Note: the PDK is modified. The flow below ran on IHP SG13G2 with a modified .lib file, in which the cells' delays, pin capacitances and power were randomly rescaled. The results are therefore not those of the original IHP SG13G2. The other PDK files (.lef, .gds, wire RC) are unchanged.

## src/rtl/seg7_scan_driver_pkg.sv

```systemverilog
// Shared types and constants for the seven-segment scan driver.
package seg7_scan_driver_pkg;

  localparam int unsigned DIGIT_W = 4;
  localparam int unsigned SEG_W   = 7;
  localparam int unsigned NUM_DIG = 4;

  // Active-high glyphs, bit0=a ... bit6=g
  localparam logic [SEG_W-1:0] GLYPH_0    = 7'h3F;
  localparam logic [SEG_W-1:0] GLYPH_1    = 7'h06;
  localparam logic [SEG_W-1:0] GLYPH_2    = 7'h5B;
  localparam logic [SEG_W-1:0] GLYPH_3    = 7'h4F;
  localparam logic [SEG_W-1:0] GLYPH_4    = 7'h66;
  localparam logic [SEG_W-1:0] GLYPH_5    = 7'h6D;
  localparam logic [SEG_W-1:0] GLYPH_6    = 7'h7D;
  localparam logic [SEG_W-1:0] GLYPH_7    = 7'h07;
  localparam logic [SEG_W-1:0] GLYPH_8    = 7'h7F;
  localparam logic [SEG_W-1:0] GLYPH_9    = 7'h6F;
  localparam logic [SEG_W-1:0] GLYPH_DASH = 7'h40;
  localparam logic [SEG_W-1:0] GLYPH_OFF  = 7'h00;

  // Digit slot index; value equals the anode bit position
  typedef enum logic [1:0] {
    DIG_SEC_U = 2'd0,
    DIG_SEC_T = 2'd1,
    DIG_MIN_U = 2'd2,
    DIG_MIN_T = 2'd3
  } dig_e;

  // One coherent display frame
  typedef struct packed {
    logic [DIGIT_W-1:0] min_tens;
    logic [DIGIT_W-1:0] min_unit;
    logic [DIGIT_W-1:0] sec_tens;
    logic [DIGIT_W-1:0] sec_unit;
  } frame_t;

  // Pick the BCD digit shown in a given slot
  function automatic logic [DIGIT_W-1:0] digit_sel(input frame_t f, input dig_e i);
    logic [DIGIT_W-1:0] d;
    case (i)
      DIG_SEC_U: d = f.sec_unit;
      DIG_SEC_T: d = f.sec_tens;
      DIG_MIN_U: d = f.min_unit;
      default:   d = f.min_tens;
    endcase
    return d;
  endfunction

endpackage

```

## src/rtl/seg7_scan_driver_if.sv

```systemverilog
// Digit bus from the timer plus the display pins.
interface seg7_scan_driver_if;
  logic       enable;
  logic       dp_en;
  logic [3:0] sec_unit;
  logic [3:0] sec_tens;
  logic [3:0] min_unit;
  logic [3:0] min_tens;
  logic [6:0] seg;
  logic       dp;
  logic [3:0] an;

  modport master (
    output enable, dp_en, sec_unit, sec_tens, min_unit, min_tens,
    input  seg, dp, an
  );

  modport slave (
    input  enable, dp_en, sec_unit, sec_tens, min_unit, min_tens,
    output seg, dp, an
  );
endinterface

```

## src/rtl/seg7_scan_driver_bcd_to_seg7.sv

```systemverilog
// BCD to active-high seven-segment decoder; codes 10-15 show a dash.
module bcd_to_seg7
  import seg7_scan_driver_pkg::*;
(
  input  logic [DIGIT_W-1:0] bcd,
  output logic [SEG_W-1:0]   glyph_c
);

  // Glyph lookup
  always_comb begin
    glyph_c = GLYPH_DASH;
    case (bcd)
      4'd0: glyph_c = GLYPH_0;
      4'd1: glyph_c = GLYPH_1;
      4'd2: glyph_c = GLYPH_2;
      4'd3: glyph_c = GLYPH_3;
      4'd4: glyph_c = GLYPH_4;
      4'd5: glyph_c = GLYPH_5;
      4'd6: glyph_c = GLYPH_6;
      4'd7: glyph_c = GLYPH_7;
      4'd8: glyph_c = GLYPH_8;
      4'd9: glyph_c = GLYPH_9;
      default: glyph_c = GLYPH_DASH;
    endcase
  end

endmodule

```

## src/rtl/seg7_scan_driver.sv

```systemverilog
// Multiplexed 4-digit seven-segment driver with frame capture,
// leading-zero blanking, ghosting guard band and colon output.
// DIV = CLK_FREQ_HZ/SCAN_HZ must be at least GHOST_CYCLES+2.
module seg7_scan_driver
  import seg7_scan_driver_pkg::*;
#(
  parameter int unsigned CLK_FREQ_HZ        = 50_000_000,
  parameter int unsigned SCAN_HZ            = 4_000,
  parameter int unsigned GHOST_CYCLES       = 16,
  parameter int unsigned COMMON_ANODE       = 1,
  parameter int unsigned BLANK_LEADING_ZERO = 1
) (
  input  logic              clk,
  input  logic              reset,
  seg7_scan_driver_if.slave bus
);

  localparam int unsigned DIV = CLK_FREQ_HZ / SCAN_HZ;
  localparam int unsigned PW  = (DIV > 1) ? $clog2(DIV) : 1;
  localparam logic        INV = (COMMON_ANODE != 0);
  localparam logic [NUM_DIG-1:0] AN_OFF  = {NUM_DIG{INV}};
  localparam logic [SEG_W-1:0]   SEG_OFF = {SEG_W{INV}};

  logic [PW-1:0]      presc_q, presc_d;
  dig_e               idx_q, idx_d;
  frame_t             s1_q, s2_q, shadow_q, shadow_d;
  frame_t             bus_c;
  logic               tick_c;
  logic [DIGIT_W-1:0] digit_c;
  logic [SEG_W-1:0]   glyph_c;
  logic [NUM_DIG-1:0] an_q, an_d;
  logic [SEG_W-1:0]   seg_q, seg_d;
  logic               dp_q, dp_d;

  assign bus_c = '{min_tens: bus.min_tens, min_unit: bus.min_unit,
                   sec_tens: bus.sec_tens, sec_unit: bus.sec_unit};
  assign tick_c  = (presc_q == PW'(DIV - 1));
  assign digit_c = digit_sel(shadow_q, idx_q);

  bcd_to_seg7 u_dec (
    .bcd     (digit_c),
    .glyph_c (glyph_c)
  );

  // Next prescaler, slot index and shadow frame (loaded only at a stable frame boundary)
  always_comb begin
    presc_d  = presc_q + PW'(1);
    idx_d    = idx_q;
    shadow_d = shadow_q;
    if (tick_c) begin
      presc_d = '0;
      idx_d   = dig_e'(2'(idx_q + 2'd1));
      if ((idx_q == DIG_MIN_T) && (s1_q == s2_q)) begin
        shadow_d = s2_q;
      end
    end
  end

  // Next pin values in active-high form, polarity applied once at the end
  always_comb begin
    logic [NUM_DIG-1:0] an_ah;
    logic [SEG_W-1:0]   seg_ah;
    logic               dp_ah;
    an_ah  = '0;
    seg_ah = GLYPH_OFF;
    dp_ah  = 1'b0;
    if (bus.enable) begin
      if (presc_q >= PW'(GHOST_CYCLES)) begin
        an_ah = NUM_DIG'(1) << idx_q;
      end
      seg_ah = glyph_c;
      if ((BLANK_LEADING_ZERO != 0) && (idx_q == DIG_MIN_T) && (shadow_q.min_tens == '0)) begin
        seg_ah = GLYPH_OFF;
      end
      dp_ah = bus.dp_en && (idx_q == DIG_MIN_U);
    end
    an_d  = an_ah ^ AN_OFF;
    seg_d = seg_ah ^ SEG_OFF;
    dp_d  = dp_ah ^ INV;
  end

  // State and output registers
  always_ff @(posedge clk) begin
    if (reset) begin
      presc_q  <= '0;
      idx_q    <= DIG_SEC_U;
      s1_q     <= '0;
      s2_q     <= '0;
      shadow_q <= '0;
      an_q     <= AN_OFF;
      seg_q    <= SEG_OFF;
      dp_q     <= INV;
    end else begin
      presc_q  <= presc_d;
      idx_q    <= idx_d;
      s1_q     <= bus_c;
      s2_q     <= s1_q;
      shadow_q <= shadow_d;
      an_q     <= an_d;
      seg_q    <= seg_d;
      dp_q     <= dp_d;
    end
  end

  assign bus.an  = an_q;
  assign bus.seg = seg_q;
  assign bus.dp  = dp_q;

endmodule

```

## src/flat_wrapper.sv

```systemverilog
// flat-port wrapper written by rule: the top's interface ports become plain ports
module seg7_scan_driver_flat import seg7_scan_driver_pkg::*;
#(
  parameter int unsigned CLK_FREQ_HZ        = 50_000_000,
  parameter int unsigned SCAN_HZ            = 4_000,
  parameter int unsigned GHOST_CYCLES       = 16,
  parameter int unsigned COMMON_ANODE       = 1,
  parameter int unsigned BLANK_LEADING_ZERO = 1
)
  (clk, reset, bus_enable, bus_dp_en, bus_sec_unit, bus_sec_tens, bus_min_unit, bus_min_tens, bus_seg, bus_dp, bus_an);
  seg7_scan_driver_if bus_i ();
  input  logic clk;
  input  logic reset;
  input wire logic [$bits(bus_i.enable)-1:0] bus_enable;
  input wire logic [$bits(bus_i.dp_en)-1:0] bus_dp_en;
  input wire logic [$bits(bus_i.sec_unit)-1:0] bus_sec_unit;
  input wire logic [$bits(bus_i.sec_tens)-1:0] bus_sec_tens;
  input wire logic [$bits(bus_i.min_unit)-1:0] bus_min_unit;
  input wire logic [$bits(bus_i.min_tens)-1:0] bus_min_tens;
  output wire logic [$bits(bus_i.seg)-1:0] bus_seg;
  output wire logic [$bits(bus_i.dp)-1:0] bus_dp;
  output wire logic [$bits(bus_i.an)-1:0] bus_an;
  assign bus_i.enable = bus_enable;
  assign bus_i.dp_en = bus_dp_en;
  assign bus_i.sec_unit = bus_sec_unit;
  assign bus_i.sec_tens = bus_sec_tens;
  assign bus_i.min_unit = bus_min_unit;
  assign bus_i.min_tens = bus_min_tens;
  assign bus_seg = bus_i.seg;
  assign bus_dp = bus_i.dp;
  assign bus_an = bus_i.an;
  seg7_scan_driver #(.CLK_FREQ_HZ(CLK_FREQ_HZ), .SCAN_HZ(SCAN_HZ), .GHOST_CYCLES(GHOST_CYCLES), .COMMON_ANODE(COMMON_ANODE), .BLANK_LEADING_ZERO(BLANK_LEADING_ZERO)) u_core (.clk(clk), .reset(reset), .bus(bus_i));
endmodule
```

## config.mk

```make
export PLATFORM = ihp-sg13g2
export DESIGN_NAME = seg7_scan_driver_flat
export DESIGN_NICKNAME = d
export VERILOG_FILES = /design/src/rtl/seg7_scan_driver_pkg.sv /design/src/rtl/seg7_scan_driver_if.sv /design/src/rtl/seg7_scan_driver_bcd_to_seg7.sv /design/src/rtl/seg7_scan_driver.sv /design/src/flat_wrapper.sv
export SDC_FILE = /design/constraint.sdc
export NUM_CORES = 1
export LEC_CHECK = 0
export ABC_AREA = 1
export ABC_CLOCK_PERIOD_IN_PS = 2130
export BUFFER_PORTS_ARGS = -buffer_cell sg13g2_buf_2
export CAP_MARGIN = 20
export CORE_ASPECT_RATIO = 0.75
export CORE_MARGIN = 25
export CORE_UTILIZATION = 51
export CTS_BUF_LIST = sg13g2_buf_4 sg13g2_buf_8
export CTS_CLUSTER_SIZE = 4
export DETAILED_ROUTE_END_ITERATION = 16
export LIB_FILES = /design/modified/sg13g2_stdcell_typ_1p20V_25C.lib
export PLACE_DENSITY = 0.79
export SLEW_MARGIN = 0
export SYNTH_ARGS = -nofsm -noshare
export SYNTH_HDL_FRONTEND = slang
export SYNTH_SLANG_ARGS = --single-unit
```

## constraint.sdc

```tcl
create_clock -name clk -period 2.13 [get_ports clk]
set_clock_uncertainty 0.15 [all_clocks]
set_input_delay 0.5325 -clock clk [delete_from_list [all_inputs] [get_ports clk]]
set_output_delay 0.5325 -clock clk [all_outputs]
set_load 0.005 [all_outputs]
```

## ihp-sg13g2_excerpts/config.mk

```make
# From ihp-sg13g2/config.mk (excerpt)
# A value set with ?= is a default, which the design's own settings replace.
export DONT_USE_CELLS += \
sg13g2_lgcp_1 \
sg13g2_sighold \
sg13g2_slgcp_1 \
sg13g2_dfrbp_2
export CORE_MARGIN ?= 17.5
export PLACE_DENSITY ?= 0.65
export MIN_ROUTING_LAYER    ?= Metal2
export MAX_ROUTING_LAYER    ?= Metal5
```

## ihp-sg13g2_excerpts/tech.lef

```lef
# From ihp-sg13g2/lef/sg13g2_tech.lef (excerpt)
LAYER Metal2
  TYPE ROUTING ;
  DIRECTION VERTICAL ;
  PITCH 0.48 ;
  WIDTH 0.20 ;
END Metal2
LAYER Metal3
  TYPE ROUTING ;
  DIRECTION HORIZONTAL ;
  PITCH 0.42 ;
  WIDTH 0.20 ;
END Metal3
LAYER Metal4
  TYPE ROUTING ;
  DIRECTION VERTICAL ;
  PITCH 0.48 ;
  WIDTH 0.20 ;
END Metal4
LAYER Metal5
  TYPE ROUTING ;
  DIRECTION HORIZONTAL ;
  PITCH 0.42 ;
  WIDTH 0.20 ;
END Metal5
# From ihp-sg13g2/lef/sg13g2_stdcell.lef (excerpt)
SITE CoreSite
  CLASS CORE ;
  SIZE 0.48 BY 3.78 ;
END CoreSite
```

## ihp-sg13g2_excerpts/setRC.tcl

```tcl
# From ihp-sg13g2/setRC.tcl (excerpt)
# Resistance in kohm and capacitance in pF, per um of wire. Final timing uses extracted values instead.
set_layer_rc -layer Metal2 -resistance 2.53519E-03 -capacitance 1.69121E-04
set_layer_rc -layer Metal3 -resistance 1.54329E-03 -capacitance 1.82832E-04
set_layer_rc -layer Metal4 -resistance 6.31424E-04 -capacitance 1.66454E-04
set_layer_rc -layer Metal5 -resistance 6.84051E-04 -capacitance 8.57431E-05
set_wire_rc -signal -resistance 2.07259E-03 -capacitance 1.73072E-04
set_wire_rc -clock -resistance 2.48603E-03 -capacitance 1.44812E-04
```

## ihp-sg13g2_excerpts/modified/cells.lib

```liberty
/* Modified .lib (not the original IHP SG13G2 values) */
/* An excerpt, not the whole library; the values are the modified ones that the flow read. It holds,
   for a selection of cell families, the type with the most instances after synthesis of the first
   run. Some cells of the worst setup path after layout of the first run are included. Delay tables
   are given for some arcs of that path, cut to the rows and columns near its slews and loads. The
   other tables are samples, cut to their first index points. Other cells, attributes and tables are
   omitted. */
/* /design/modified/sg13g2_stdcell_typ_1p20V_25C.lib (modified) */
library (sg13g2_stdcell_typ_1p20V_25C) {
  delay_model : table_lookup;
  capacitive_load_unit (1,pf);
  leakage_power_unit : "1pW";
  time_unit : "1ns";
  voltage_unit : "1V";
  nom_voltage : 1.2;
  power_lut_template (POWER_7x7ds1) {
    variable_1 : input_transition_time;
    variable_2 : total_output_net_capacitance;
  }
  lu_table_template (TIMING_DELAY_7x7ds1) {
    variable_1 : input_net_transition;
    variable_2 : total_output_net_capacitance;
  }
  power_lut_template (passive_POWER_7x1ds1) {
    variable_1 : input_transition_time;
  }
  cell (sg13g2_a22oi_1) {
    area : 10.8486;
    cell_leakage_power : 161.083;
    pin (Y) {
      direction : "output";
      function : "!((A1*A2)+(B1*B2))";
      timing () {
        related_pin : "A1";
        timing_sense : negative_unate;
        timing_type : combinational;
        cell_rise (TIMING_DELAY_7x7ds1) {
          index_1 ("0.0186, 0.0966");
          index_2 ("0.001, 0.0234, 0.039");
          values ( \
            "0.0821945, 0.282036, 0.419126", \
            "0.124683, 0.332661, 0.470318" \
          );
        }
      }
    }
    pin (A1) {
      direction : "input";
      capacitance : 0.00291739;
      rise_capacitance : 0.00289574;
      fall_capacitance : 0.00293905;
    }
    pin (A2) {
      direction : "input";
      capacitance : 0.00290995;
      rise_capacitance : 0.00295824;
      fall_capacitance : 0.00286167;
    }
    pin (B1) {
      direction : "input";
      capacitance : 0.0028556;
      rise_capacitance : 0.00298455;
      fall_capacitance : 0.00272666;
    }
    pin (B2) {
      direction : "input";
      capacitance : 0.00283447;
      rise_capacitance : 0.00289406;
      fall_capacitance : 0.00277488;
    }
  }
  cell (sg13g2_and2_1) {
    area : 9.072;
    cell_leakage_power : 280.724;
    pin (X) {
      direction : "output";
      function : "(A*B)";
      timing () {
        related_pin : "A";
        timing_sense : positive_unate;
        timing_type : combinational;
        cell_rise (TIMING_DELAY_7x7ds1) {
          index_1 ("0.0186, 0.0966, 0.174");
          index_2 ("0.001, 0.0234, 0.039");
          values ( \
            "0.0828719, 0.168853, 0.223481", \
            "0.123109, 0.210306, 0.26484", \
            "0.149514, 0.237744, 0.29256" \
          );
        }
      }
    }
    pin (A) {
      direction : "input";
      capacitance : 0.0029748;
      rise_capacitance : 0.00297691;
      fall_capacitance : 0.00297267;
    }
    pin (B) {
      direction : "input";
      capacitance : 0.00296726;
      rise_capacitance : 0.00302971;
      fall_capacitance : 0.00290481;
    }
  }
  cell (sg13g2_buf_1) {
    area : 7.2576;
    cell_leakage_power : 156.65;
    pin (X) {
      direction : "output";
      function : "A";
    }
    pin (A) {
      direction : "input";
      capacitance : 0.00237656;
      rise_capacitance : 0.00240737;
      fall_capacitance : 0.00234575;
    }
  }
  cell (sg13g2_buf_8) {
    area : 23.5872;
    pin (X) {
      direction : "output";
      function : "A";
      timing () {
        related_pin : "A";
        timing_sense : positive_unate;
        timing_type : combinational;
        cell_rise (TIMING_DELAY_7x7ds1) {
          index_1 ("0.0186, 0.0966");
          index_2 ("0.001, 0.1872, 0.312");
          values ( \
            "0.0664858, 0.153166, 0.205368", \
            "0.111477, 0.199557, 0.251581" \
          );
        }
      }
    }
    pin (A) {
      direction : "input";
      capacitance : 0.00899407;
      rise_capacitance : 0.00914429;
      fall_capacitance : 0.00884386;
    }
  }
  cell (sg13g2_dfrbpq_1) {
    area : 48.9888;
    cell_leakage_power : 648.355;
    pin (Q) {
      direction : "output";
      function : "IQ";
      timing () {
        related_pin : "CLK";
        timing_sense : non_unate;
        timing_type : rising_edge;
        cell_rise (TIMING_DELAY_7x7ds1) {
          index_1 ("0.0186, 0.0966");
          index_2 ("0.001, 0.0234, 0.039");
          values ( \
            "0.164128, 0.232634, 0.278116", \
            "0.203577, 0.272687, 0.318291" \
          );
        }
      }
    }
    pin (CLK) {
      direction : "input";
      capacitance : 0.00235423;
      rise_capacitance : 0.00252395;
      fall_capacitance : 0.00215622;
      internal_power () {
        rise_power (passive_POWER_7x1ds1) {
          index_1 ("0.0186, 0.0966, 0.174");
          values ( \
            "0.0178958, 0.01727, 0.0173128" \
          );
        }
      }
    }
    pin (D) {
      direction : "input";
      capacitance : 0.00120668;
      rise_capacitance : 0.0011981;
      fall_capacitance : 0.00121526;
    }
    pin (RESET_B) {
      direction : "input";
      capacitance : 0.00432366;
      rise_capacitance : 0.0043321;
      fall_capacitance : 0.00431662;
    }
    ff (IQ,IQN) {
      clear : "RESET_B'";
      clocked_on : "CLK";
      next_state : "D";
    }
  }
  cell (sg13g2_inv_1) {
    area : 5.4432;
    cell_leakage_power : 108.996;
    pin (Y) {
      direction : "output";
      function : "!(A)";
      internal_power () {
        related_pin : "A";
        rise_power (POWER_7x7ds1) {
          index_1 ("0.0186, 0.0966, 0.174");
          index_2 ("0.001, 0.0234");
          values ( \
            "0.00177649, 0.00228446", \
            "0.00177597, 0.00200169", \
            "0.00199064, 0.00193653" \
          );
        }
      }
    }
    pin (A) {
      direction : "input";
      capacitance : 0.00286745;
      rise_capacitance : 0.0029192;
      fall_capacitance : 0.00281571;
    }
  }
  cell (sg13g2_inv_2) {
    area : 7.2576;
    pin (Y) {
      direction : "output";
      function : "!(A)";
      timing () {
        related_pin : "A";
        timing_sense : negative_unate;
        timing_type : combinational;
        cell_fall (TIMING_DELAY_7x7ds1) {
          index_1 ("0.0966, 0.174, 0.3294");
          index_2 ("0.001, 0.0468, 0.078");
          values ( \
            "0.047221, 0.161804, 0.213955", \
            "0.0592878, 0.208642, 0.269945", \
            "0.0744273, 0.278589, 0.357438" \
          );
        }
      }
    }
    pin (A) {
      direction : "input";
      capacitance : 0.00567488;
      rise_capacitance : 0.0057764;
      fall_capacitance : 0.00557335;
    }
  }
  cell (sg13g2_nand2_1) {
    area : 7.2576;
    cell_leakage_power : 154.367;
    pin (Y) {
      direction : "output";
      function : "!(A*B)";
    }
    pin (A) {
      direction : "input";
      capacitance : 0.00323224;
      rise_capacitance : 0.00327896;
      fall_capacitance : 0.00318553;
    }
    pin (B) {
      direction : "input";
      capacitance : 0.00333549;
      rise_capacitance : 0.00346755;
      fall_capacitance : 0.00320342;
    }
  }
  cell (sg13g2_nand3_1) {
    area : 9.072;
    pin (Y) {
      direction : "output";
      function : "!(A*B*C)";
      timing () {
        related_pin : "C";
        timing_sense : negative_unate;
        timing_type : combinational;
        cell_fall (TIMING_DELAY_7x7ds1) {
          index_1 ("0.0966, 0.174");
          index_2 ("0.001, 0.0234, 0.039");
          values ( \
            "0.145063, 0.391585, 0.555084", \
            "0.174806, 0.43782, 0.603473" \
          );
        }
      }
    }
    pin (A) {
      direction : "input";
      capacitance : 0.00322534;
      rise_capacitance : 0.00326563;
      fall_capacitance : 0.00318506;
    }
    pin (B) {
      direction : "input";
      capacitance : 0.00337063;
      rise_capacitance : 0.0034887;
      fall_capacitance : 0.00325256;
    }
    pin (C) {
      direction : "input";
      capacitance : 0.00333667;
      rise_capacitance : 0.00347228;
      fall_capacitance : 0.00320106;
    }
  }
  cell (sg13g2_nor2_1) {
    area : 7.2576;
    cell_leakage_power : 171.652;
    pin (Y) {
      direction : "output";
      function : "!(A+B)";
      internal_power () {
        related_pin : "B";
        rise_power (POWER_7x7ds1) {
          index_1 ("0.0186, 0.0966");
          index_2 ("0.001, 0.0234");
          values ( \
            "0.00231879, 0.0027525", \
            "0.0022322, 0.00248956" \
          );
        }
      }
    }
    pin (A) {
      direction : "input";
      capacitance : 0.00325353;
      rise_capacitance : 0.00322303;
      fall_capacitance : 0.00328402;
    }
    pin (B) {
      direction : "input";
      capacitance : 0.00312339;
      rise_capacitance : 0.00320226;
      fall_capacitance : 0.00304451;
    }
  }
  cell (sg13g2_nor4_2) {
    area : 21.7728;
    pin (Y) {
      direction : "output";
      function : "!(A+B+C+D)";
      timing () {
        related_pin : "D";
        timing_sense : negative_unate;
        timing_type : combinational;
        cell_rise (TIMING_DELAY_7x7ds1) {
          index_1 ("0.0186, 0.0966, 0.174");
          index_2 ("0.001, 0.0468, 0.078");
          values ( \
            "0.0641339, 0.350111, 0.540364", \
            "0.0891333, 0.376497, 0.567485", \
            "0.107542, 0.404621, 0.595423" \
          );
        }
      }
    }
    pin (A) {
      direction : "input";
      capacitance : 0.006162;
      rise_capacitance : 0.00609081;
      fall_capacitance : 0.00623318;
    }
    pin (B) {
      direction : "input";
      capacitance : 0.00611736;
      rise_capacitance : 0.0060988;
      fall_capacitance : 0.00613592;
    }
    pin (C) {
      direction : "input";
      capacitance : 0.0060691;
      rise_capacitance : 0.00609916;
      fall_capacitance : 0.00603905;
    }
    pin (D) {
      direction : "input";
      capacitance : 0.00592135;
      rise_capacitance : 0.00611899;
      fall_capacitance : 0.00572371;
    }
  }
  cell (sg13g2_tiehi) {
    area : 7.2576;
    cell_leakage_power : 87.0991;
    pin (L_HI) {
      direction : "output";
      function : "1";
    }
  }
  cell (sg13g2_xor2_1) {
    area : 14.5152;
    cell_leakage_power : 206.995;
    pin (X) {
      direction : "output";
      function : "(A^B)";
      timing () {
        related_pin : "A";
        timing_sense : non_unate;
        timing_type : combinational;
        cell_rise (TIMING_DELAY_7x7ds1) {
          index_1 ("0.0186, 0.0966");
          index_2 ("0.001, 0.0234, 0.039");
          values ( \
            "0.0810422, 0.26312, 0.387826", \
            "0.120529, 0.308798, 0.433909" \
          );
        }
      }
    }
    pin (A) {
      direction : "input";
      capacitance : 0.00608999;
      rise_capacitance : 0.00616247;
      fall_capacitance : 0.00601749;
    }
    pin (B) {
      direction : "input";
      capacitance : 0.00544375;
      rise_capacitance : 0.00552978;
      fall_capacitance : 0.00535772;
    }
  }
}
```

The following results are with the modified .lib, not the original.
# Word-level counts from Yosys, hierarchy flattened
# Memories as Yosys holds them, arrays and structs flattened.
# Index checks and enable logic that the tools add are counted.
[totals] romBits=112 memories=1 word_cells=43 reg_bits=76 in_bits=20
[mem_list] memory="(name not given)" words=16 width=7 read_ports=1 rd_clocked_by_memory_dff=0 write_ports=0 line_no="seg7_scan_driver_bcd_to_seg7.sv:12" source="case (bcd)"
[op_classes] mux=6 shifts=1 eq_ne=5 n_lt_le_gt_ge=1 n_addsub=2 n_reduce_logical=7 bitwise=3
[ops] cell="$eq A16 B16 Y1" count=1
[ops] cell="$add A14 B1 Y14 const B" count=1
[ops] cell="$eq A14 B14 Y1 const B" count=1
[ops] cell="$ge A14 B5 Y1 const B" count=1
[ops] cell="$mux W7" count=2
[ops] cell="$pmux W4 S3" count=1
[ops] cell="$mux W4" count=2
[ops] cell="$not A7 Y7" count=1
[ops] cell="$eq A2 B2 Y1 const B" count=2
[ops] cell="$logic_not A4 Y1" count=1
[ops] cell="$not A4 Y4" count=1
[ops] cell="$shl A1 B2 Y4 const A" count=1
[ops] cell="$logic_and A1 B1 Y1" count=3
[ops] cell="$add A2 B1 Y2 const B" count=1
[ops] cell="$eq A2 B1 Y1 const B" count=1
[ops] cell="$logic_not A2 Y1" count=1
[ops] cell="$reduce_and A2 Y1" count=1
[ops] cell="$reduce_or A2 Y1" count=1
[ops] cell="$mux W1" count=1
[ops] cell="$not A1 Y1" count=1

# Logic depth before layout (Yosys ltp)
# Gate-level depths: netlist of the first run.
# An unclocked memory read counts as a cell.
[depth] word_depth=6 depth_mapped=12

# Modules after synthesis
# A second synthesis of the first run with hierarchy kept.
[unflattened] hier_cells=389 hier_area_um2=6402.4
[modules_own_cells] module="seg7_scan_driver" cells_per_inst=362 seq_area_each_um2=3723.1 instances=1 area_per_inst_um2=6162.9
[modules_own_cells] module="bcd_to_seg7" cells_per_inst=27 seq_area_each_um2=0.0 instances=1 area_per_inst_um2=239.5

# Worst setup path after synthesis of the first run
# Ideal clock, no wire load.
[synth_path] path_type="reg2reg" from="register u_core.presc_q[5]" to="register u_core.shadow_q[10] (netlist bit)" period_less_slack_ps=1714 arrival_ps=1425 path_stages_with_launch=10 t_required_ps=1841 slack_ps=416 setup_time_ps=139 cell_sequence="dfrbpq_1 -> inv_8 -> nand4_1 -> nor4_2 -> nand2_2 -> nor3_2 -> inv_4 -> buf_8 -> nor2_2 -> nor3_2"
[synth_between] elab_chain_len=2
[synth_lines] element="start, declared" line_no="seg7_scan_driver.sv:24" source="logic [PW-1:0] presc_q, presc_d;"
[synth_lines] element="start signal, assigned" line_no="seg7_scan_driver.sv:94" source="presc_q <= presc_d;"
[synth_lines] element="$eq A14 B14 Y1" line_no="seg7_scan_driver.sv:37" source="assign tick_c = (presc_q == PW'(DIV - 1));"
[synth_lines] element="$reduce_and A2 Y1 (no source line)"
[synth_lines] element="end signal, assigned" line_no="seg7_scan_driver.sv:98" source="shadow_q <= shadow_d;"
[synth_lines] element="end, declared" line_no="seg7_scan_driver.sv:26" source="frame_t s1_q, s2_q, shadow_q, shadow_d;"
# No other way between the ends.
# A chain may end at the register's enable or synchronous reset.

# Worst setup path in the final report of the first run
[layout_path] from="register u_core.idx_q[1]" to="register u_core.shadow_q[10] (netlist bit)"
[layout_between] elab_chain_len=3
[layout_lines] element="start, declared" line_no="seg7_scan_driver.sv:25" source="dig_e idx_q, idx_d;"
[layout_lines] element="start signal, assigned" line_no="seg7_scan_driver.sv:95" source="idx_q <= idx_d;"
[layout_lines] element="$eq A2 B2 Y1" line_no="seg7_scan_driver.sv:53" source="if ((idx_q == DIG_MIN_T) && (s1_q == s2_q)) begin"
[layout_lines] element="$logic_and A1 B1 Y1" line_no="seg7_scan_driver.sv:53"
[layout_lines] element="$reduce_and A2 Y1 (no source line)"
# No other way between the ends.

# The excerpt's cells in the synthesized netlist of the first run
[synth_cell_usage] cell="dfrbpq_1" count=76 area_um2=3723.1
[synth_cell_usage] cell="nor2_1" count=72 area_um2=522.5
[synth_cell_usage] cell="inv_1" count=46 area_um2=250.4
[synth_cell_usage] cell="a22oi_1" count=10 area_um2=108.5
[synth_cell_usage] cell="xor2_1" count=9 area_um2=130.6
[synth_cell_usage] cell="nand2_1" count=8 area_um2=58.1
[synth_cell_usage] cell="buf_1" count=7 area_um2=50.8
[synth_cell_usage] cell="nor4_2" count=5 area_um2=108.9
[synth_cell_usage] cell="inv_2" count=3 area_um2=21.8
[synth_cell_usage] cell="buf_8" count=2 area_um2=47.2
[synth_cell_usage] cell="nand3_1" count=2 area_um2=18.1
[synth_cell_usage] cell="and2_1" count=1 area_um2=9.1
[synth_cell_usage] cell="tiehi" count=1 area_um2=7.3
[synth_cell_usage] cell="other types (11)" count=112 area_um2=1173.9
[synth_cell_usage] cell="total" count=354 area_um2=6230.3

# Slew, load and delay along the final worst setup path of the first run
# Extracted parasitics: loads include the wires, and delays are computed at the effective capacitance, not at the whole load.
[layout_path_start] path_type="reg2reg" launch_clk_at_ns=0.4093
[layout_arcs] cell="dfrbpq_1" pins="CLK->Q" edges="rise->rise" input_wire_delay_ns=0.0000 input_transition_ns=0.0400 fanout=4 load_cap_pF=0.0287 arc_delay_ns=0.2590 out_arrival_ns=0.6683
[layout_arcs] cell="inv_4" pins="A->Y" edges="rise->fall" input_wire_delay_ns=0.0002 input_transition_ns=0.1282 fanout=2 load_cap_pF=0.0126 arc_delay_ns=0.0653 out_arrival_ns=0.7337
[layout_arcs] cell="nor2_2" pins="A->Y" edges="fall->rise" input_wire_delay_ns=0.0001 input_transition_ns=0.0446 fanout=5 load_cap_pF=0.0257 arc_delay_ns=0.1266 out_arrival_ns=0.8603
[layout_arcs] cell="inv_2" pins="A->Y" edges="rise->fall" input_wire_delay_ns=0.0004 input_transition_ns=0.1259 fanout=3 load_cap_pF=0.0186 arc_delay_ns=0.1008 out_arrival_ns=0.9615
[layout_arcs] cell="nor4_2" pins="D->Y" edges="fall->rise" input_wire_delay_ns=0.0002 input_transition_ns=0.0726 fanout=1 load_cap_pF=0.0073 arc_delay_ns=0.1208 out_arrival_ns=1.0826
[layout_arcs] cell="nand3_1" pins="C->Y" edges="rise->fall" input_wire_delay_ns=0.0001 input_transition_ns=0.1284 fanout=1 load_cap_pF=0.0114 arc_delay_ns=0.2750 out_arrival_ns=1.3577
[layout_arcs] cell="nor3_2" pins="A->Y" edges="fall->rise" input_wire_delay_ns=0.0002 input_transition_ns=0.2246 fanout=4 load_cap_pF=0.0249 arc_delay_ns=0.2377 out_arrival_ns=1.5956
[layout_arcs] cell="buf_2" pins="A->X" edges="rise->rise" input_wire_delay_ns=0.0003 input_transition_ns=0.1999 fanout=7 load_cap_pF=0.0324 arc_delay_ns=0.2068 out_arrival_ns=1.8027
[layout_arcs] cell="buf_8" pins="A->X" edges="rise->rise" input_wire_delay_ns=0.0002 input_transition_ns=0.0939 fanout=7 load_cap_pF=0.0303 arc_delay_ns=0.1236 out_arrival_ns=1.9266
[layout_arcs] cell="nor2_1" pins="B->Y" edges="rise->fall" input_wire_delay_ns=0.0004 input_transition_ns=0.0369 fanout=1 load_cap_pF=0.0085 arc_delay_ns=0.0475 out_arrival_ns=1.9745
[layout_arcs] cell="nor3_2" pins="B->Y" edges="fall->rise" input_wire_delay_ns=0.0001 input_transition_ns=0.0428 fanout=1 load_cap_pF=0.0043 arc_delay_ns=0.0898 out_arrival_ns=2.0644
[layout_capture] arrival_ns=2.0644 t_required_ns=2.2540 slack_ns=0.1896

The following results are with the modified .lib, not the original.
==> impl_results.md, run 1 <==
* Most frequent cells after synthesis: 76 x dfrbpq_1, 72 x nor2_1, 46 x inv_1
* Ant diodes at 0
* Area contributors post-synth: dfrbpq_1 60%, nor2_1 8.4%, nor2b_1 5.0%
* Register-to-register setup slack at approximately 190 ps
* WL final at roughly 8900 µm
* Critical Path RT at 2250 ps
* CP Capture Type: register
* Routed length on Metal3 at ~4500 µm
* CTS root buffer: buf_4
* Primary FF master, synth: dfrbpq_1
* Crit start category: register
* Hold path startpoint: bus_sec_unit[0]
* Worst-Skew Late Latency at 410 ps
* DR iter-0 viols at around 150
* Vias in the first global route at approximately 2,600
* Htree depth at 4
* Finish-stage setup viols at 0
* Period utilization at 0.911
* P_leak at between 400 and 500 nW
* Crit path DAT at 2060 ps
* RePlAce Congestion at 0.497
* Layout Utilization at 0.652
* Most numerous cell in the Yosys netlist: dfrbpq_1
* Cell with the largest stage delay on the worst path: nand3_1
* Initial antenna violation count at 0
* Resized Gates After CTS at 0
* Die Y at between 100 and 150 µm
* Max-fanout violation count at 1
* Worst Hold Path EP: u_core.s1_q[0]
* Final Hold Viols at 0
* R2r endpoint: u_core.shadow_q[10]
* Vias per cell at a little under 5
* Worst Reg-to-Reg Cells at 10
* Vias post-DR at 2,402
* TritonCTS clock tree: built
* Clk sinks at between 70 and 80
* N_taps at 0
* Layout cell share with drive strength beyond 1 at 0.183
* Syn avg cell area at roughly 18 µm²
* DP HPWL at ~7000 µm
* Final TNS setup at 0 ps
* Crit Path Class: reg2reg
* Synth top area share at 0.598
* Largest net degree at the start of global routing at 17
* Routed wl Metal4 at roughly 63 µm
* RSZ-0062 raised after global routing: false
* Status: finished with violations
* Ports at 32
* Worst-margin pin slew at 285 ps
* Row cnt at 24
* Final Max Slew Viols at 0
* CP Max Fanout at 7
* Pre-CTS WS at 184 ps
* Fmax at about 0.52 GHz
* DRC viols at 0
* Reg clk slew, reported paths at around 40 ps
* Synth Cell Area at 6230 µm²
* Crit-path max cell delay at about 280 ps
* 1st-pass router iterations at 4
* GRT overflow at 0
* Worst Path Buf+Inv at 4
* Dpl cell area at 7070 µm²
* CP cell instances: inv_4 -> nor2_2 -> inv_2 -> nor4_2 -> nand3_1 -> nor3_2 -> buf_2 -> buf_8 -> nor2_1 -> nor3_2
* HP Class: in2reg
* Final nets at ~510
* Worst Hold Depth at 2
* ANT nets after route at 0
* Power Density at around 580 nW/µm²
* Port Buffer Count at 31
* Tmin final at ~1900 ps
* Final worst setup slack at ~190 ps
* Reg2reg start: u_core.idx_q[1]
* Core area at between 10,000 and 15,000 µm²
* Die area at between 20,000 and 30,000 µm²
* Syn Inst Count at 354
* Max-cap violations at 0
* Post-Place Cells at ~460
* Area growth, synth to finish at 20.4%
* CTS max path bufs at 2
* Crit-path leading delay family: simple AND/OR/NAND/NOR gates
* Wire per inst at between 15 and 20 µm
* Starting density of the core at 0.542
* Dominant cell type by area after synthesis: dfrbpq_1
* Final instance area at approximately 7500 µm²
* Wire length on Metal2 at roughly 4400 µm
* Total GRT Usage at 0.0498
* Failing checks: fanout limit
* Finished Layout Cells at between 400 and 500
* Slew margin rel. at 0.886
* Cell variety after synth at 24
* Worst VDD drop at between 7000 and 8000 µV
* First-pass GRT wire length at 14,800 µm
* CP dominant cell by count: nor3_2
* Yosys reg bits at 76
* Chip width at around 180 µm
* Register area share after synthesis at 0.598
* Yosys Warn Count at 1
* CTS buffer count at 17
[layout make-up]
type | instances | area, µm²
clock buffers | 17 | 392
clock inverters | 4 | 21.8
fillers | 593 | 4000
inverters | 54 | 334
multi-input cells | 214 | 2070
flip-flops and latches | 76 | 3720
tie cells | 76 | 552
repair buffers | 46 | 408
[cells in the final DEF (no fill, tap or decap)]
cell type | Yosys | layout
a21oi_1 | 7 | 7
a22oi_1 | 10 | 10
and2_1 | 1 | 1
buf_1 | 7 | 13
buf_2 | 0 | 32
buf_4 | 0 | 1
buf_8 | 2 | 17
dfrbpq_1 | 76 | 76
inv_1 | 46 | 50
inv_2 | 3 | 3
inv_4 | 4 | 4
inv_8 | 1 | 1
nand2_1 | 8 | 8
nand2_2 | 4 | 4
nand3_1 | 2 | 2
nand4_1 | 5 | 5
nor2_1 | 72 | 72
nor2_2 | 11 | 11
nor2b_1 | 34 | 34
nor3_1 | 25 | 25
nor3_2 | 11 | 11
nor4_1 | 8 | 8
nor4_2 | 5 | 5
tiehi | 1 | 76
xnor2_1 | 2 | 2
xor2_1 | 9 | 9
[per-stage QoR]
stage	total power, mW	hold slack [ps]
CTS	4.37	115
global placement	3.28	139
global route	4.45	87.8
detailed placement	3.29	141
finish	4.36	131
floorplan	3.25	126
[worst max path at each step]
| stage | start | endpoint | slack [ps] | cells after the start |
|---|---|---|---|---|
| after floorplan | u_core.presc_q[5] | u_core.shadow_q[10] | 420 | 9 |
| after global placement | u_core.presc_q[0] | u_core.presc_q[13] | 310 | 8 |
| after detailed placement | u_core.presc_q[5] | u_core.shadow_q[10] | 180 | 9 |
| after CTS | u_core.presc_q[5] | u_core.shadow_q[10] | 170 | 9 |
| after global routing | u_core.idx_q[1] | u_core.shadow_q[10] | 20 | 10 |
| final | u_core.idx_q[1] | u_core.shadow_q[10] | 190 | 10 |
[layer usage]
metal / vias to the layer above / GRT usage / part of all wire
Metal1: 1376 / - / -
Metal3: 21 / 0.0908 / 0.50
Metal4: 0 / 0.000341 / 0.0071
Metal2: 1005 / 0.110 / 0.49
Metal5: - / 0 / 0
[sequential cells by signal (all words and copies together) (netlist names)]
| signal | cells |
|---|---|
| u_core.bus.an | 4 |
| u_core.bus.dp | 1 |
| u_core.s2_q | 16 |
| u_core.presc_q | 14 |
| u_core.bus.seg | 7 |
| u_core.shadow_q | 16 |
| u_core.s1_q | 16 |
| u_core.idx_q | 2 |
[what timing repair did]
action / 4_1_cts / 5_1_grt
hold buffers: 0 / 0
setup buffers: 0 / 2
endpoints found under the setup margin: 0 / 8
[kinds of logic (layout without fill, tap and decap cells)]
| family | Yosys count | after routing | share of synthesized area |
|---|---|---|---|
| xor+xnor | 11 | 11 | 0.0256 |
| compound gates | 17 | 17 | 0.0276 |
| simple gates | 186 | 186 | 0.279 |
| other cells | 1 | 76 | 0.00116 |
| buf+inv | 63 | 121 | 0.0693 |
| flops | 76 | 76 | 0.598 |
[where the power goes]
| group | switching (mW) | internal (mW) |
|---|---|---|
| registers | 0.0142 | 3.14 |
| clock network | 0.340 | 0.765 |
| logic | 0.0495 | 0.0462 |
| total | 0.404 | 3.95 |
Note: power is estimated with default switching activity, not from simulation.
==> run 2, diff against run 1 <==
Settings changed: CELL_PAD_IN_SITES_DETAIL_PLACEMENT set to 1, CELL_PAD_IN_SITES_GLOBAL_PLACEMENT set to 2, CORE_UTILIZATION 51 to 41, PLACE_DENSITY 0.79 to 0.89.
The following results are with the modified .lib, not the original.
==> run 2 against run 1 <==
Effect of this change:
- the flow still finishes with violations (fanout limit)
- sequential power hardly changed
- cell area is 0.65% higher
- non-clock buffer count is 5 higher
- sequential share of layout area is 0.32 points lower
- count of clock-buffer cells in the layout stayed put
- clock power hardly changed
- wire length is 18% higher
- critical path type unchanged
- critical endpoint is now u_core.bus.seg[0]
- largest power group unchanged
==> impl_results.md, run 2 (synthesized netlist as in run 1, its figures left out) <==
* ANT nets after route at 0 (unchanged)
* Failing checks: fanout limit
* Die area at 30,200 µm² (+16%)
* Max-fanout violation count at 1 (unchanged)
* Hold_buf cts at 0 (unchanged)
* CP Capture Type: register
* RSZ-0062 raised after global routing: false
* Routed length on Metal3 at 5120 µm (+15%)
* Slew margin rel. at 0.876 (-0.0109)
* Area growth, synth to finish at 21.1%
* WL final at 10,500 µm (+18%)
* Final nets at 510 (+0.99%)
* Initial antenna violation count at 0 (unchanged)
* Final TNS setup at 0 ps (unchanged)
* Crit Path Class: reg2reg
* GRT overflow at 0 (unchanged)
* N_taps at 0 (unchanged)
* DRC viols at 0 (unchanged)
* DP HPWL at 8060 µm (+15%)
* Crit path DAT at 1920 ps (-140 ps)
* First-pass GRT wire length at 17,400 µm (+17%)
* Final Hold Viols at 0 (unchanged)
* Crit start category: register
* Worst-margin pin slew at 312 ps (+27.3 ps)
* Most frequent cells in the layout: 76 x dfrbpq_1, 76 x tiehi, 71 x nor2_1, 50 x inv_1, 35 x buf_2
* Worst VDD drop at 6760 µV (-8.9%)
* Ports at 32 (unchanged)
* Vias in the first global route at 2,848 (+9.8%)
* Worst-Skew Late Latency at 280 ps (-130 ps)
* DR iter-0 viols at 104 (-29%)
* Layout cell share with drive strength beyond 1 at 0.189 (+0.00627)
* CTS max path bufs at 2 (unchanged)
* Reg clk slew, reported paths at 30 ps (about the same)
* RePlAce Congestion at 0.496 (-0.24%)
* Cell with the largest stage delay on the worst path: dfrbpq_1
* Final Max Slew Viols at 0 (unchanged)
* Largest net degree at the start of global routing at 17 (unchanged)
* Vias post-DR at 2,522 (+5.0%)
* Finish-stage setup viols at 0 (unchanged)
* Routed wl Metal4 at 112 µm (+78%)
* Die Y at 157 µm (+7.6%)
* Final worst setup slack at 214 ps (+24.4 ps)
* Total GRT Usage at 0.0510 (+0.00116)
* Post-Place Cells at 465 (+0.22%)
* P_leak at 628 nW (+47%)
* Tmin final at 1920 ps (-24.4 ps)
* CTS buffer count at 17 (unchanged)
* Ant diodes at 0 (unchanged)
* Wire length on Metal2 at 5270 µm (+21%)
* Pre-CTS WS at 192 ps (+7.95 ps)
* CP Max Fanout at 5 (-2)
* Wire per inst at 21.4 µm (+17%)
* Chip width at 192 µm (+8.3%)
* CTS root buffer: buf_8
* Starting density of the core at 0.431 (-0.111)
* Layout Utilization at 0.522 (-0.130)
* Crit-path leading delay family: simple AND/OR/NAND/NOR gates
* TritonCTS clock tree: built
* CP cell instances: inv_4 -> nor2_1 -> a22oi_1 -> nand2_1 -> inv_1 -> a21oi_1 -> xnor2_1 -> nor2_1 -> inv_1
* Htree depth at 4 (unchanged)
* 1st-pass router iterations at 4 (unchanged)
* Row cnt at 27 (+13%)
* Port Buffer Count at 31 (unchanged)
* Finished Layout Cells at 492 (+1.0%)
* FILL cells at 991 (+67%)
* Fmax at 0.522 GHz (+1.3%)
* HP Class: reg2reg
* Clk sinks at 76 (unchanged)
* Vias per cell at 5.13 (+3.9%)
* Largest registers: u_core.s1_q x16, u_core.s2_q x16, u_core.shadow_q x16
* Max-cap violations at 0 (unchanged)
* Critical Path RT at 2130 ps (-120 ps)
* FF/Latch Area at 3720 µm² (unchanged)
* Period utilization at 0.900 (-0.0115)
* Multi-input logic area at 2080 µm² (+0.70%)
* Power Density at 582 nW/µm² (+0.15%)
* Core area at 14,500 µm² (+26%)
* Status: finished with violations
* Crit-path max cell delay at 270 ps (about the same)
* Worst Path Buf+Inv at 3 (-1)
==> run 2: cell types whose count changed in the layout (fill, tap and decap cells not counted), sizes merged <==
| cell | delta |
|---|---|
| buf | +5 |
==> run 2: repair_timing <==
item / in CTS / in global routing
setup endpoints to repair: 0 / 5
setup buffers: 0 / 6
resized for setup: 0 / 2
==> run 2: area by class of cell <==
type	instances	area share
clock buffer	17	0.0531
inverter	54	0.0442
clock inverter	4	0.00288
timing repair buffer	51	0.0575
sequential	76	0.493
multi-input combinational	214	0.276
tie	76	0.0731
==> run 2: layer usage <==
layer   GRT usage  up-vias  share of wire
Metal4          0        0          0.011
Metal1          -     1385              -
Metal3     0.0898       29           0.49
Metal5          0        -              0
Metal2      0.117     1108           0.50
==> run 2: path summary, 6_finish.rpt <==
kind	from	endpoint	slack (ps)	cells after the start
worst max register to register	u_core.idx_q[1]	u_core.bus.seg[0]	210	9
worst min register to register	u_core.s1_q[14]	u_core.s2_q[14]	150	1
worst max-delay path	u_core.idx_q[1]	u_core.bus.seg[0]	210	9
worst min-delay path	u_core.s1_q[14]	u_core.s2_q[14]	150	1
==> run 2: power by group <==
part	internal (mW)	switching, mW	total [mW]
logic	0.0473	0.0545	0.102
registers	3.14	0.0150	3.16
clock network	0.777	0.352	1.13
==> run 2: metrics by stage <==
step           hold slack [ps]  instance area [µm²]  total power [mW]
4_1_cts                    150                 7490              4.41
3_5_place_dp               136                 7070              3.29
5_1_grt                    165                 7550              4.49
2_1_floorplan              126                 6770              3.25
6_report                   147                 7550              4.39
3_3_place_gp               138                 7070              3.29
==> run 3, diff against run 2 <==
Settings changed: BUFFER_PORTS_ARGS -buffer_cell sg13g2_buf_2 to -buffer_cell sg13g2_buf_1.
The following results are with the modified .lib, not the original.
==> run 3 against run 2 <==
Effect of this change:
- the flow still finishes with violations (fanout limit)
- clock power is essentially flat
- register-to-register slack is essentially flat
- maximum frequency shrank 0.49%
- flip-flop and latch count is the same
- hold slack gained 1.1 ps
- first-iteration DRC count grew 0.96%
- count of clock-buffer cells in the layout is the same
- setup slack lost 9.4 ps
- critical path type unchanged
- critical endpoint is now u_core.shadow_q[11]
- largest power group unchanged
- highest routed layer unchanged
==> impl_results.md, run 3 (synthesized netlist as in run 1, its figures left out) <==
* 1st-pass router iterations at 4 (unchanged)
* Area growth, synth to finish at 19.6%
* Largest registers: u_core.s1_q x16, u_core.s2_q x16, u_core.shadow_q x16
* Tmin final at 1930 ps (+9.45 ps)
* Layout cell share with drive strength beyond 1 at 0.121 (-0.0676)
* Starting density of the core at 0.431 (unchanged)
* Max-fanout violation count at 1 (unchanged)
* Core area at 14,500 µm² (unchanged)
* CTS max path bufs at 2 (unchanged)
* Most frequent cells in the layout: 76 x dfrbpq_1, 76 x tiehi, 72 x nor2_1, 50 x inv_1, 44 x buf_1
* Failing checks: fanout limit
* Crit path DAT at 1920 ps (about the same)
* Critical Path RT at 2120 ps (about the same)
* Crit start category: register
* Hold slack at 148 ps (+1.07 ps)
* Ant diodes at 0 (unchanged)
* Die Y at 157 µm (unchanged)
* CTS root buffer: buf_8
* Htree depth at 4 (unchanged)
* CTS buffer count at 17 (unchanged)
* Chip width at 192 µm (unchanged)
* DR iter-0 viols at 105 (+0.96%)
* Die area at 30,200 µm² (unchanged)
* Dpl cell area at 7010 µm² (-0.87%)
* TritonCTS clock tree: built
* RePlAce Congestion at 0.498 (+0.36%)
* WL final at 10,300 µm (-1.9%)
* Crit Path Class: reg2reg
* Status: finished with violations
* CP Capture Type: register
* Final Max Slew Viols at 0 (unchanged)
* Final nets at 504 (-1.2%)
* Total power at 4.39 mW (about the same)
* Worst-margin pin slew at 311 ps (-0.779 ps)
* Max-cap violations at 0 (unchanged)
* Clk sinks at 76 (unchanged)
* Worst-Skew Late Latency at 280 ps (about the same)
* Reg clk slew, reported paths at 40 ps (about the same)
* Port Buffer Count at 31 (unchanged)
* Pre-CTS WS at 91.6 ps (-100 ps)
* Final TNS setup at 0 ps (unchanged)
* RSZ-0062 raised after global routing: false
* Vias post-DR at 2,457 (-2.6%)
* CP cell instances: nand4_1 -> nor4_2 -> nand2_2 -> nor3_2 -> inv_4 -> buf_1 -> nor2_1 -> nor3_1
* Worst Reg-to-Reg Cells at 8 (-1)
* Wire per inst at 21.2 µm (-0.67%)
* DP HPWL at 7970 µm (-1.1%)
* Slew margin rel. at 0.876 (about the same)
* Final Hold Viols at 0 (unchanged)
* Finish-stage setup viols at 0 (unchanged)
* Hold_buf cts at 0 (unchanged)
* Total GRT Usage at 0.0505 (-0.000459)
* P_leak at 640 nW (+1.9%)
* Worst Hold Depth at 1 (unchanged)
* Ports at 32 (unchanged)
* Cell with the largest stage delay on the worst path: nand4_1
* Power Density at 590 nW/µm² (+1.4%)
* ANT nets after route at 0 (unchanged)
* Final instance area at 7450 µm² (-1.3%)
* DRC viols at 0 (unchanged)
* Setup Fix Bufs, Post-CTS at 0 (unchanged)
* N_taps at 0 (unchanged)
* Final worst setup slack at 205 ps (-9.45 ps)
* Worst VDD drop at 7160 µV (+5.9%)
* CP Max Fanout at 8 (+3)
* Largest net degree at the start of global routing at 17 (unchanged)
* Fmax at 0.519 GHz (-0.49%)
* Vias per cell at 5.06 (-1.4%)
* First-pass GRT wire length at 16,900 µm (-2.8%)
* Row cnt at 27 (unchanged)
* Initial antenna violation count at 0 (unchanged)
* Vias in the first global route at 2,772 (-2.7%)
* Period utilization at 0.904 (+0.00444)
* GRT overflow at 0 (unchanged)
* HP Class: reg2reg
* Crit-path max cell delay at 330 ps (+60 ps)
run 3: what timing repair did:
action / 4_1_cts / 5_1_grt
hold endpoints to repair: 0 / 0
setup endpoints to repair: 0 / 10
resized for setup: 0 / 2
run 3: power breakdown:
group | total, mW | switching [mW] | internal [mW]
logic | 0.0953 | 0.0547 | 0.0405
clock network | 1.14 | 0.362 | 0.777
registers | 3.16 | 0.0145 | 3.14
run 3: worst paths after layout:
check	startpoint	to	slack, ps
max	u_core.presc_q[7]	u_core.shadow_q[11]	200
min	u_core.s1_q[9]	u_core.s2_q[9]	150
max reg2reg	u_core.presc_q[7]	u_core.shadow_q[11]	200
min reg2reg	u_core.s1_q[9]	u_core.s2_q[9]	150
run 3: stage by stage:
stage / util / std cells
finish: 0.516 / 486
detailed placement: 0.485 / 465
global placement: 0.485 / 465
CTS: 0.514 / 486
floorplan: - / 429
global route: 0.516 / 486
run 3: area by class of cell:
class | count | area [µm²]
inverters | 54 | 334
clock buffers | 17 | 401
flip-flops and latches | 76 | 3720
multi-input cells | 214 | 2090
repair buffers | 45 | 328
fillers | 981 | 7000
clock inverters | 4 | 21.8
tie cells | 76 | 552
run 3: critical path, delay by kind of cell (launching register included):
kind                   cells  cell delay, ps
and+or+nand+nor            6            1110
buffers and inverters      2             280
DFF                        1             250
run 3: routing by layer:
metal	track usage	routed length (µm)
Metal3	0.0888	5160
Metal2	0.116	5120
Metal4	0	26
Metal5	0	0
